**config.mk**
```make
export PLATFORM = asap7
export DESIGN_NAME = bin_to_bcd_serial
export DESIGN_NICKNAME = d
export VERILOG_FILES = /design/src/rtl/bin_to_bcd_pkg.sv /design/src/rtl/bin_to_bcd_serial_adjust.sv /design/src/rtl/bin_to_bcd_serial.sv
export SDC_FILE = /design/constraint.sdc
export NUM_CORES = 1
export LEC_CHECK = 0
export BUFFER_PORTS_ARGS = -buffer_cell BUFx2_ASAP7_75t_R
export CELL_PAD_IN_SITES_DETAIL_PLACEMENT = 0
export CELL_PAD_IN_SITES_GLOBAL_PLACEMENT = 1
export CORE_ASPECT_RATIO = 0.8
export CORE_MARGIN = 1.5
export CORE_UTILIZATION = 47
export CORNER = TC
export DETAILED_ROUTE_END_ITERATION = 7
export PLACE_DENSITY_LB_ADDON = 0.1
export SLEW_MARGIN = 20
export SYNTH_ARGS = -nofsm -noshare
export SYNTH_HDL_FRONTEND = slang
export SYNTH_SLANG_ARGS = --single-unit
```
**constraint.sdc**
```tcl
# times in ps, capacitances in fF
create_clock -name clk -period 270 [get_ports clk]
set_clock_uncertainty 15 [all_clocks]
set_input_delay 13.5 -clock clk [delete_from_list [all_inputs] [get_ports clk]]
set_output_delay 13.5 -clock clk [all_outputs]
set_load 10 [all_outputs]
```
**src/rtl/bin_to_bcd_pkg.sv**
```systemverilog
// Shared types, constants and iteration-count helper for the serial binary-to-BCD converter.
// Honours BIN_TO_BCD_TWOS_COMP_EN (two's-complement input interpretation).
package bin_to_bcd_pkg;

   typedef enum logic [1:0] {
      IDLE,
      SHIFT,
      DONE
   } state_e;

   localparam int unsigned BCD_DIGIT_W   = 4;
   localparam int unsigned NUM_DIGITS    = 3;
   localparam int unsigned ADJ_THRESHOLD = 5;
   localparam int unsigned ADJ_VALUE     = 3;

   // Two's complement needs the full width to hold the magnitude of the most negative value.
   function automatic int unsigned iter_count(input int unsigned data_w);
`ifdef BIN_TO_BCD_TWOS_COMP_EN
      return data_w;
`else
      return data_w - 1;
`endif
   endfunction

endpackage

```
**src/rtl/bin_to_bcd_serial_adjust.sv**
```systemverilog
// Double-dabble digit correction: adds 3 to a BCD digit that is 5 or more before the shift.
module bcd_digit_adjust
   import bin_to_bcd_pkg::*;
(
   input  logic [BCD_DIGIT_W-1:0] d_i,
   output logic [BCD_DIGIT_W-1:0] d_o
);

   always_comb begin
      d_o = d_i;
      if (d_i >= BCD_DIGIT_W'(ADJ_THRESHOLD)) begin
         d_o = d_i + BCD_DIGIT_W'(ADJ_VALUE);
      end
   end

endmodule

```
**src/rtl/bin_to_bcd_serial.sv**
```systemverilog
// Serial signed binary to sign + 3-digit BCD converter, one magnitude bit per clock.
// Define BIN_TO_BCD_TWOS_COMP_EN to treat valor as two's complement instead of sign-magnitude.
module bin_to_bcd_serial
   import bin_to_bcd_pkg::*;
#(
   parameter int unsigned DATA_W = 8
) (
   input  logic              clk,
   input  logic              rst_n,
   input  logic              in_valid,
   output logic              in_ready,
   input  logic [DATA_W-1:0] valor,
   output logic              out_valid,
   input  logic              out_ready,
   output logic              sinal,
   output logic [3:0]        centena,
   output logic [3:0]        dezena,
   output logic [3:0]        unidade
);

   localparam int unsigned N     = iter_count(DATA_W);
   localparam int unsigned MAG_W = N;
   localparam int unsigned BCD_W = BCD_DIGIT_W * NUM_DIGITS;
   localparam int unsigned CNT_W = $clog2(N + 1);

   state_e           state_q, state_d;
   logic [MAG_W-1:0] mag_q, mag_d, mag_in;
   logic [BCD_W-1:0] bcd_q, bcd_d, bcd_adj;
   logic [BCD_W-1:0] res_q, res_d;
   logic [CNT_W-1:0] cnt_q, cnt_d;
   logic             sign_q, sign_d, sign_in;
   logic             sinal_q, sinal_d;

`ifdef BIN_TO_BCD_TWOS_COMP_EN
   always_comb begin
      sign_in = valor[DATA_W-1];
      mag_in  = valor[DATA_W-1] ? MAG_W'(-valor) : MAG_W'(valor);
   end
`else
   // Negative zero is reported as positive.
   always_comb begin
      sign_in = valor[DATA_W-1] & (|valor[DATA_W-2:0]);
      mag_in  = valor[DATA_W-2:0];
   end
`endif

   for (genvar g = 0; g < NUM_DIGITS; g++) begin : g_adj
      bcd_digit_adjust u_adj (
         .d_i (bcd_q[g*BCD_DIGIT_W +: BCD_DIGIT_W]),
         .d_o (bcd_adj[g*BCD_DIGIT_W +: BCD_DIGIT_W])
      );
   end

   always_comb begin
      state_d = state_q;
      mag_d   = mag_q;
      bcd_d   = bcd_q;
      cnt_d   = cnt_q;
      sign_d  = sign_q;
      res_d   = res_q;
      sinal_d = sinal_q;
      case (state_q)
         IDLE: begin
            if (in_valid) begin
               mag_d   = mag_in;
               sign_d  = sign_in;
               bcd_d   = '0;
               cnt_d   = CNT_W'(N);
               state_d = SHIFT;
            end
         end
         SHIFT: begin
            bcd_d = {bcd_adj[BCD_W-2:0], mag_q[MAG_W-1]};
            mag_d = {mag_q[MAG_W-2:0], 1'b0};
            cnt_d = cnt_q - 1'b1;
            if (cnt_q == CNT_W'(1)) begin
               res_d   = {bcd_adj[BCD_W-2:0], mag_q[MAG_W-1]};
               sinal_d = sign_q;
               state_d = DONE;
            end
         end
         DONE: begin
            if (out_ready) begin
               state_d = IDLE;
            end
         end
         default: state_d = IDLE;
      endcase
   end

   always_ff @(posedge clk or negedge rst_n) begin
      if (!rst_n) begin
         state_q <= IDLE;
         mag_q   <= '0;
         bcd_q   <= '0;
         cnt_q   <= '0;
         sign_q  <= 1'b0;
         res_q   <= '0;
         sinal_q <= 1'b0;
      end else begin
         state_q <= state_d;
         mag_q   <= mag_d;
         bcd_q   <= bcd_d;
         cnt_q   <= cnt_d;
         sign_q  <= sign_d;
         res_q   <= res_d;
         sinal_q <= sinal_d;
      end
   end

   assign in_ready  = (state_q == IDLE);
   assign out_valid = (state_q == DONE);
   assign sinal     = sinal_q;
   assign centena   = res_q[2*BCD_DIGIT_W +: BCD_DIGIT_W];
   assign dezena    = res_q[1*BCD_DIGIT_W +: BCD_DIGIT_W];
   assign unidade   = res_q[0 +: BCD_DIGIT_W];

endmodule
```
==> results of run 1 <==
## kinds of logic after synthesis
logic type / synth area share (%)
flops: 48.8
xor+xnor: 1.09
buf+inv: 7.22
other cells: 0.148
compound gates: 26.1
simple gates: 16.7
## synth_stat cells, types with 4 or more instances
cell,count
AND2x4,5
OR3x1,4
INVx1,29
OAI22x1,15
OA211x2,4
AOI21x1,12
AND2x2,8
BUFx3,4
OA21x2,13
NOR2x1,6
DFFASRHQNx1,38
NAND2x1,11
AO21x1,21
## state kept, by name, summed over array words and instances (netlist names)
name,cells
bcd_q,12
res_q,12
mag_q,7
cnt_q,3
state_q,2
sign_q,1
sinal,1
## through the flow
stage / util [%] / power, mW / hold slack, ps
after floorplan: - / 0.823 / -22.7
after global placement: 57.8 / 0.911 / 27.8
after detailed placement: 57.8 / 0.913 / 28.0
after CTS: 62.7 / 1.04 / 3.82
after global routing: 62.7 / 1.07 / 1.20
final: 62.7 / 1.03 / 0.169
## power groups by stage
stage | combinational (mW) | clock (mW) | sequential (mW)
2_1_floorplan | 0.480 | 0 | 0.344
3_3_place_gp | 0.560 | 0 | 0.352
3_5_place_dp | 0.562 | 0 | 0.351
4_1_cts | 0.584 | 0.106 | 0.346
5_1_grt | 0.606 | 0.110 | 0.353
6_report | 0.582 | 0.105 | 0.346
## per-layer routing
layer,up-vias,share of wire (%)
M1,814,-
M6,0,0
M2,1191,40
M4,18,10
M3,115,46
M5,0,3.5
M7,-,0
## layout make-up
class / instances / area [sq um] / share of cell area [%]
Clock buffer: 8 / 0.816 / 2.19
Inverter: 30 / 1.33 / 3.56
Multi-Input combinational cell: 118 / 12.9 / 34.7
Sequential cell: 38 / 14.4 / 38.7
Tap cell: 50 / 1.46 / 3.91
Tie cell: 38 / 1.66 / 4.46
Timing Repair Buffer: 62 / 4.68 / 12.6
## how the worst max path moves through the flow
stage / slack [ps] / cells past startpoint / to / startpoint
finish: 12 / 5 / mag_q[5] / state_q[1]
global route: 7 / 5 / mag_q[5] / state_q[1]
CTS: 14 / 5 / mag_q[5] / state_q[1]
detailed placement: 21 / 4 / res_q[2] / cnt_q[2]
global placement: 25 / 4 / res_q[2] / cnt_q[2]
floorplan: 32 / 5 / res_q[10] / cnt_q[1]
## worst max-delay path, stage by stage (launching register included)
cell and delay, ps:
DFFASRHQNx1 66, BUFx3 35, OA21x2 42, OA211x2 50
AOI21x1 13, BUFx2 20
## what timing repair did
item                                   in CTS  in global routing
setup buffers                               0                  0
endpoints found under the hold margin      49                  0
hold buffers                               29                  0
==> impl_metrics.csv, run 1 <==
group,metric,value,unit
floorplanning,coreArea,59.4,sq um
placement,dpl_cell_area,34.3,sq um
outcome,status,"finished, final reports clean",
grt,grt_pass1_vias,2005,
routing,drt-m2-wl,226,um
sta,fmax,3870,MHz
grt,busiest_layer,"M2",
power_and_ir_drop,power_frac_seq,33.5,%
power_and_ir_drop,switching_share,45.9,%
cts,numCtsBuffers,5,
placement,gp_congestion,0.525,
placement,portBuffers,26,
yosys,synth_cells,195,
sta,setup_slack,11.9,ps
sta,fin_crit_sh,95.6,%
yosys,ys_seq_area_share,48.8,%
power_and_ir_drop,power_density,27700,nW/um^2
power_and_ir_drop,pwr-share-clk,10.2,%
cts,cts_buffer_depth,2,
grt,m4_usage,2.47,%
cts,cts_resized,0,
cts,clkTransAtPathRegs,36,ps
cts,cts_root_buf,"BUFx2",
grt,grt_start_max_net_pins,39,
sta,setup_viol,0,
cells_and_area,antenna_cells,0,
routing,wirelength,567,um
routing,dr.pass1.iters,2,
setup_path,cp_max_fo,12,
yosys,yosys_warnings,1,
power_and_ir_drop,p_int,0.559,mW
power_and_ir_drop,leakagePower,24.3,nW
cells_and_area,layout-drive-gt1-share,37.1,%
routing,detail-route-antenna-nets,0,
setup_path,rrSetupSlack,12,ps
floorplanning,start_util,49.6,%
setup_path,worstSetupEndpointType,"flip-flop",
routing,vias,2138,
setup_path,worstReg2RegStart,"state_q[1]",
grt,grt-ovfl-total,0,
yosys,synth-seq-cells,38,
cts,clock-sinks,38,
cts,htreeDepth,2,
power_and_ir_drop,peakVddDrop,5.72,mV
sta,relSlewSlack,49.0,%
floorplanning,dieWidth,11.9,um
yosys,synthDistinctLibCells,30,
yosys,synth_area,29.5,sq um
cts,cts_tree,"done",
routing,route.m4.wl,59,um
yosys,synth_flop_cell,"DFFASRHQNx1",
setup_path,crit_required,294,ps
setup_path,worstPathArrival,282,ps
sta,report.final.slew_viol_count,0,
cells_and_area,final_cell_mix,"61 x BUFx2, 38 x DFFASRHQNx1, 38 x TIEHIx1, 29 x INVx1, 21 x AO21x1",
floorplanning,die_h,10.1,um
floorplanning,die_area,120,sq um
cells_and_area,num-nets-final,305,
yosys,yosys-top-cells-area,"DFFASRHQNx1 49%, OAI22x1 7.4%, AO21x1 6.2%",
grt,gr-usage-m2,14.1,%
setup_path,criticalPathCategory,"flip-flop to flip-flop",
sta,post-route-min-period,258,ps
routing,drc,0,
worst_hold_path,hold_class,"primary input to asynchronous set/reset pin",
cells_and_area,final_cell_count_no_fill,344,
grt,grt_usage,6.11,%
sta,rsz0062_at_grt,"no",
routing,drt_iter0_markers,65,
placement,post-place-ws,21.3,ps
cts,clkLatencyLatePin,53,ps
sta,worstMarginPinSlew,163,ps
routing,avgViaCountPerCell,6.22,
cells_and_area,mostFrequentLayoutCell,"BUFx2",
floorplanning,rows,25,
setup_path,critPathLaunchType,"flip-flop",
grt,grt_use_m3,11.4,%
cells_and_area,fillers,341,
placement,dp_cells,307,
power_and_ir_drop,power_frac_comb,56.4,%
cells_and_area,design_area,37.3,sq um
setup_path,r2r-end,"mag_q[5]",
yosys,syn_avg_cell_area,0.151,sq um
routing,route.m3.wl,261,um
placement,hpwlAfterDp,403,um
yosys,async_reset_ff_share,100,%
sta,finalSetupTns,0,ps
sta,hold_viol,0,
routing,wl_per_cell,1.65,um
yosys,yosysTopAreaCell,"DFFASRHQNx1",
setup_path,worstRegToRegCells,5,
floorplanning,ios,27,
yosys,synth_top_area_share,48.8,%
power_and_ir_drop,power.switching,0.474,mW
grt,grt_pass1_wl,922,um
flow_run,cap_violations,0,
cells_and_area,synthToLayoutAreaGrowth,26.3,%
Note: power is estimated with default switching activity, not from simulation.
==> inputs of run 2 (changes only) <==
--- a/config.mk
+++ b/config.mk
@@ -13,7 +13,7 @@
 export CORE_UTILIZATION = 47
 export CORNER = TC
 export DETAILED_ROUTE_END_ITERATION = 7
-export PLACE_DENSITY_LB_ADDON = 0.1
+export PLACE_DENSITY_LB_ADDON = 0.2
 export SLEW_MARGIN = 20
 export SYNTH_ARGS = -nofsm -noshare
 export SYNTH_HDL_FRONTEND = slang
==> run 2 against run 1 <==
Compared with the run above:
- first-iteration DRC count shrank 32%
- clock power is essentially flat
- largest power group unchanged
- final cell count is the same
- via count grew 0.28%
- global-route usage shrank 0.35 points
==> impl_metrics.csv, run 2 (synthesized netlist as in run 1, its figures left out) <==
group,metric,value,unit
outcome,status,"finished, final reports clean",
grt,grt_start_max_net_pins,39,
cts,cts_tree,"done",
sta,hold_viol,0,
routing,drc,0,
cells_and_area,design_area,37.3,sq um
floorplanning,rows,25,
routing,wl_per_cell,1.59,um
routing,avgViaCountPerCell,6.23,
routing,wirelength,546,um
cts,htreeDepth,2,
placement,post-place-ws,24.0,ps
floorplanning,coreArea,59.4,sq um
power_and_ir_drop,p_int,0.558,mW
cells_and_area,layout-drive-gt1-share,37.1,%
cts,clock-sinks,38,
cts,clkLatencyLatePin,54,ps
power_and_ir_drop,leakagePower,24.5,nW
setup_path,cp_max_fo,12,
floorplanning,die_area,120,sq um
routing,dr.pass1.iters,3,
grt,grt_pass1_wl,889,um
cts,hold_buffers,29,
power_and_ir_drop,pwr-share-clk,10.2,%
setup_path,criticalPathCategory,"flip-flop to flip-flop",
cells_and_area,antenna_cells,0,
floorplanning,dieWidth,11.9,um
setup_path,worstPathArrival,277,ps
sta,worstMarginPinSlew,163,ps
cells_and_area,fillers,297,
sta,finalSetupTns,0,ps
routing,drt_iter0_markers,44,
routing,vias,2144,
sta,relSlewSlack,49.0,%
cells_and_area,reg.largest.list,"bcd_q x12, res_q x12, mag_q x7",
power_and_ir_drop,p_total,1.03,mW
floorplanning,ios,27,
worst_hold_path,hold_class,"primary input to asynchronous set/reset pin",
sta,post-route-min-period,255,ps
grt,grt_pass1_vias,1961,
floorplanning,die_h,10.1,um
cts,cts_buffer_depth,2,
grt,grt_usage,5.76,%
power_and_ir_drop,power_frac_seq,33.2,%
power_and_ir_drop,power.switching,0.474,mW
sta,setup_viol,0,
cts,numCtsBuffers,5,
setup_path,critPathLaunchType,"flip-flop",
placement,hpwlAfterDp,383,um
cells_and_area,final_cell_count_no_fill,344,
placement,portBuffers,26,
power_and_ir_drop,peakVddDrop,6.76,mV
placement,gp_congestion,0.535,
cts,cts_root_buf,"BUFx2",
sta,fin_crit_sh,94.5,%
cts,cts_setup_buffers,0,
sta,fmax,3920,MHz
power_and_ir_drop,power_density,27600,nW/um^2
placement,dpl_cell_area,34.4,sq um
placement,dp_cells,307,
cells_and_area,final_cell_mix,"60 x BUFx2, 38 x DFFASRHQNx1, 38 x TIEHIx1, 29 x INVx1, 21 x AO21x1",
setup_path,crit_required,292,ps
power_and_ir_drop,power_frac_comb,56.6,%
cells_and_area,num-nets-final,305,
sta,report.final.slew_viol_count,0,
cts,clkTransAtPathRegs,38,ps
cts,cts_resized,0,
cells_and_area,mostFrequentLayoutCell,"BUFx2",
sta,rsz0062_at_grt,"no",
grt,grt-ovfl-total,0,
flow_run,cap_violations,0,
sta,setup_slack,14.7,ps
setup_path,worstSetupEndpointType,"flip-flop",
power_and_ir_drop,switching_share,46.0,%
routing,detail-route-antenna-nets,0,
floorplanning,start_util,49.6,%
cells_and_area,synthToLayoutAreaGrowth,26.6,%
-- run 2: worst max-delay path, cell delays in order, from the launching register on --
cell	delay, ps
DFFASRHQNx1	67
BUFx3	36
OA21x2	38
OA211x2	48
AOI21x1	13
BUFx2	20
-- run 2: final timing paths --
kind | start | end | slack, ps | cells after the start
max | state_q[1] | mag_q[5] | 15 | 5
min | rst_n | res_q[7] | 0.7 | 3
max reg2reg | state_q[1] | mag_q[5] | 15 | 5
min reg2reg | res_q[11] | res_q[11] | 42 | 1
max in group asynchronous | rst_n | mag_q[6] | 202 | 3
min in group clk | valor[7] | sign_q | 7 | 5
-- run 2: metal layers --
layer | routed length [um] | vias up | track usage (%)
M5 | 26 | 0 | 2.30
M4 | 50 | 25 | 1.90
M6 | 0 | 0 | 0
M7 | 0 | - | 0
M2 | 223 | 1181 | 13.9
M1 | - | 814 | -
M3 | 245 | 124 | 10.3
-- run 2: area by class of cell --
class / instances / area (sq um) / area share (%)
clock inverter: 1 / 0.0875 / 0.234
timing repair buffer: 62 / 4.74 / 12.7
inverter: 30 / 1.33 / 3.55
tie: 38 / 1.66 / 4.45
multi-input combinational: 118 / 12.9 / 34.6
clock buffer: 7 / 0.744 / 1.99
tap: 50 / 1.46 / 3.90
sequential: 38 / 14.4 / 38.6
-- run 2: power by group through the flow --
stage / Combinational, mW / Clock (mW) / Sequential (mW)
global route: 0.605 / 0.111 / 0.350
finish: 0.584 / 0.105 / 0.343
detailed placement: 0.565 / 0 / 0.348
floorplan: 0.480 / 0 / 0.344
CTS: 0.586 / 0.107 / 0.343
global placement: 0.561 / 0 / 0.349
-- run 2: through the flow --
step	hold slack, ps	utilization [%]
floorplan	-22.7	-
global placement	28.0	57.9
detailed placement	27.8	57.9
CTS	3.30	62.8
global route	3.43	62.8
finish	0.662	62.8
==> inputs of run 3 (changes only) <==
--- a/config.mk
+++ b/config.mk
@@ -6,11 +6,9 @@
 export NUM_CORES = 1
 export LEC_CHECK = 0
 export BUFFER_PORTS_ARGS = -buffer_cell BUFx2_ASAP7_75t_R
-export CELL_PAD_IN_SITES_DETAIL_PLACEMENT = 0
-export CELL_PAD_IN_SITES_GLOBAL_PLACEMENT = 1
 export CORE_ASPECT_RATIO = 0.8
 export CORE_MARGIN = 1.5
-export CORE_UTILIZATION = 47
+export CORE_UTILIZATION = 55
 export CORNER = TC
 export DETAILED_ROUTE_END_ITERATION = 7
 export PLACE_DENSITY_LB_ADDON = 0.2
==> run 3 against run 2 <==
Compared with the run above:
- power is 0.11% lower
- sequential cell count stayed put
- sequential share of layout area is 0.17 points higher
- combinational power hardly changed
- largest cell class unchanged
- clock power hardly changed
- first-iteration DRC count is 27% higher
- utilization is 11 points higher
- die area is 11% lower
- final cell count is 0.87% lower
==> impl_metrics.csv, run 3 (synthesized netlist as in run 1, its figures left out) <==
group,metric,value,unit
outcome,status,"finished, final reports clean",
power_and_ir_drop,peakVddDrop,10.0,mV
routing,vias,2123,
routing,wirelength,551,um
floorplanning,rows,23,
routing,detail-route-antenna-nets,0,
routing,drc,0,
floorplanning,die_h,9.55,um
routing,route.m3.wl,267,um
floorplanning,dieWidth,11.2,um
flow_run,cap_violations,0,
floorplanning,coreArea,50.6,sq um
sta,worstMarginPinSlew,169,ps
sta,hold_viol,0,
setup_path,crit_required,293,ps
routing,dr.pass1.iters,4,
cts,cts_resized,0,
grt,grt_pass1_vias,1966,
sta,report.final.slew_viol_count,0,
cells_and_area,antenna_cells,0,
worst_hold_path,hold_class,"primary input to flip-flop",
placement,dp_cells,303,
sta,post-route-min-period,259,ps
setup_path,worstSetupEndpointType,"flip-flop",
cts,clkLatencyLatePin,54,ps
routing,wl_per_cell,1.62,um
setup_path,critPathBufInv,2,
floorplanning,ios,27,
sta,fin_crit_sh,96.0,%
cts,clkTransAtPathRegs,37,ps
placement,hpwlAfterDp,398,um
setup_path,cp_max_fo,12,
cells_and_area,reg.largest.list,"bcd_q x12, res_q x12, mag_q x7",
setup_path,rrSetupSlack,11,ps
cts,cts_setup_buffers,0,
grt,grt_usage,6.64,%
worst_hold_path,hold_path_depth,5,
cts,hold_buffers,29,
routing,route.m4.wl,50,um
floorplanning,start_util,58.2,%
sta,fmax,3860,MHz
cts,htreeDepth,2,
grt,grt_start_max_net_pins,39,
grt,grt-ovfl-total,0,
placement,portBuffers,26,
cts,cts_buffer_depth,2,
sta,setup_viol,0,
cts,numCtsBuffers,5,
cells_and_area,design_area,37.2,sq um
sta,finalSetupTns,0,ps
routing,drt-m2-wl,207,um
grt,grt_pass1_wl,910,um
placement,dpl_cell_area,34.2,sq um
routing,drt_iter0_markers,56,
setup_path,critPathLaunchType,"flip-flop",
cts,clock-sinks,38,
cells_and_area,final_cell_mix,"61 x BUFx2, 38 x DFFASRHQNx1, 38 x TIEHIx1, 29 x INVx1, 21 x AO21x1",
sta,rsz0062_at_grt,"no",
setup_path,critPathTopFamily,"compound AO/OA/AOI/OAI gates",
placement,post-place-ws,22.7,ps
power_and_ir_drop,leakagePower,24.3,nW
cells_and_area,mostFrequentLayoutCell,"BUFx2",
power_and_ir_drop,p_total,1.03,mW
floorplanning,die_area,107,sq um
setup_path,worstReg2RegStart,"state_q[1]",
setup_path,criticalPathCategory,"flip-flop to flip-flop",
setup_path,critPathMaxStageDelay,67,ps
power_and_ir_drop,power_density,27700,nW/um^2
cts,cts_root_buf,"BUFx2",
setup_path,worstRegToRegCells,5,
setup_path,worstPathArrival,282,ps
placement,gp_congestion,0.508,
setup_path,r2r-end,"mag_q[5]",
worst_hold_path,holdPathEnd,"sign_q",
cells_and_area,num-nets-final,306,
cells_and_area,synthToLayoutAreaGrowth,26.1,%
setup_path,cp.depth,5,
setup_path,cpMaxStageDelayCell,"DFFASRHQNx1",
worst_hold_path,worstHoldStart,"valor[7]",
sta,relSlewSlack,47.1,%
cells_and_area,layout-drive-gt1-share,37.3,%
cells_and_area,final_cell_count_no_fill,341,
cts,cts_tree,"done",
setup_path,crit_chain,"BUFx3, OA21x2, OA211x2, AOI21x1, BUFx2",
routing,avgViaCountPerCell,6.23,
sta,setup_slack,10.9,ps
-- run 3: cell types whose count changed in the layout (fill, tap and decap cells not counted), sizes merged --
cell and change:
BUF +1
-- run 3: per-layer routing --
metal,vias up,part of all wire [%],track usage [%]
M7,-,0,0
M6,0,0,0
M5,0,4.7,2.59
M4,26,9.1,1.90
M3,123,48,12.7
M2,1158,38,15.3
M1,816,-,-
-- run 3: layout make-up --
cell class,instances,area [sq um]
Multi-Input combinational cell,118,12.9
Clock buffer,7,0.744
Inverter,30,1.33
Tie cell,38,1.66
Sequential cell,38,14.4
Timing Repair Buffer,63,4.69
Tap cell,46,1.34
Clock inverter,1,0.0875
Fill cell,269,13.5
-- run 3: how the worst max path moves through the flow --
stage               start        end  slack, ps
4_1_cts        state_q[0]  out_valid         13
3_5_place_dp     cnt_q[2]   res_q[2]         23
5_1_grt        state_q[1]   mag_q[5]          3
6_report       state_q[1]   mag_q[5]         11
3_3_place_gp     cnt_q[2]   res_q[1]         26
2_1_floorplan    cnt_q[1]  res_q[10]         32
-- run 3: power breakdown --
part           switching [mW]  leakage, nW  internal, mW  total [mW]
Clock                  0.0563        0.989        0.0485       0.105
Combinational           0.337         17.0         0.244       0.581
Sequential             0.0827         6.35         0.263       0.345
Total                   0.476         24.3         0.555        1.03
-- run 3: through the flow --
step,utilization (%),hold slack [ps]
6_report,73.4,6.67
5_1_grt,73.4,1.59
4_1_cts,73.3,0.751
3_5_place_dp,67.5,27.9
3_3_place_gp,67.5,28.1
2_1_floorplan,-,-22.7
-- run 3: worst register-to-register path, delay by kind of cell (launching register included) --
kind | cells | stage delay (ps)
AO/OA/AOI/OAI | 3 | 104
flip-flops | 1 | 67
buffers and inverters | 2 | 56
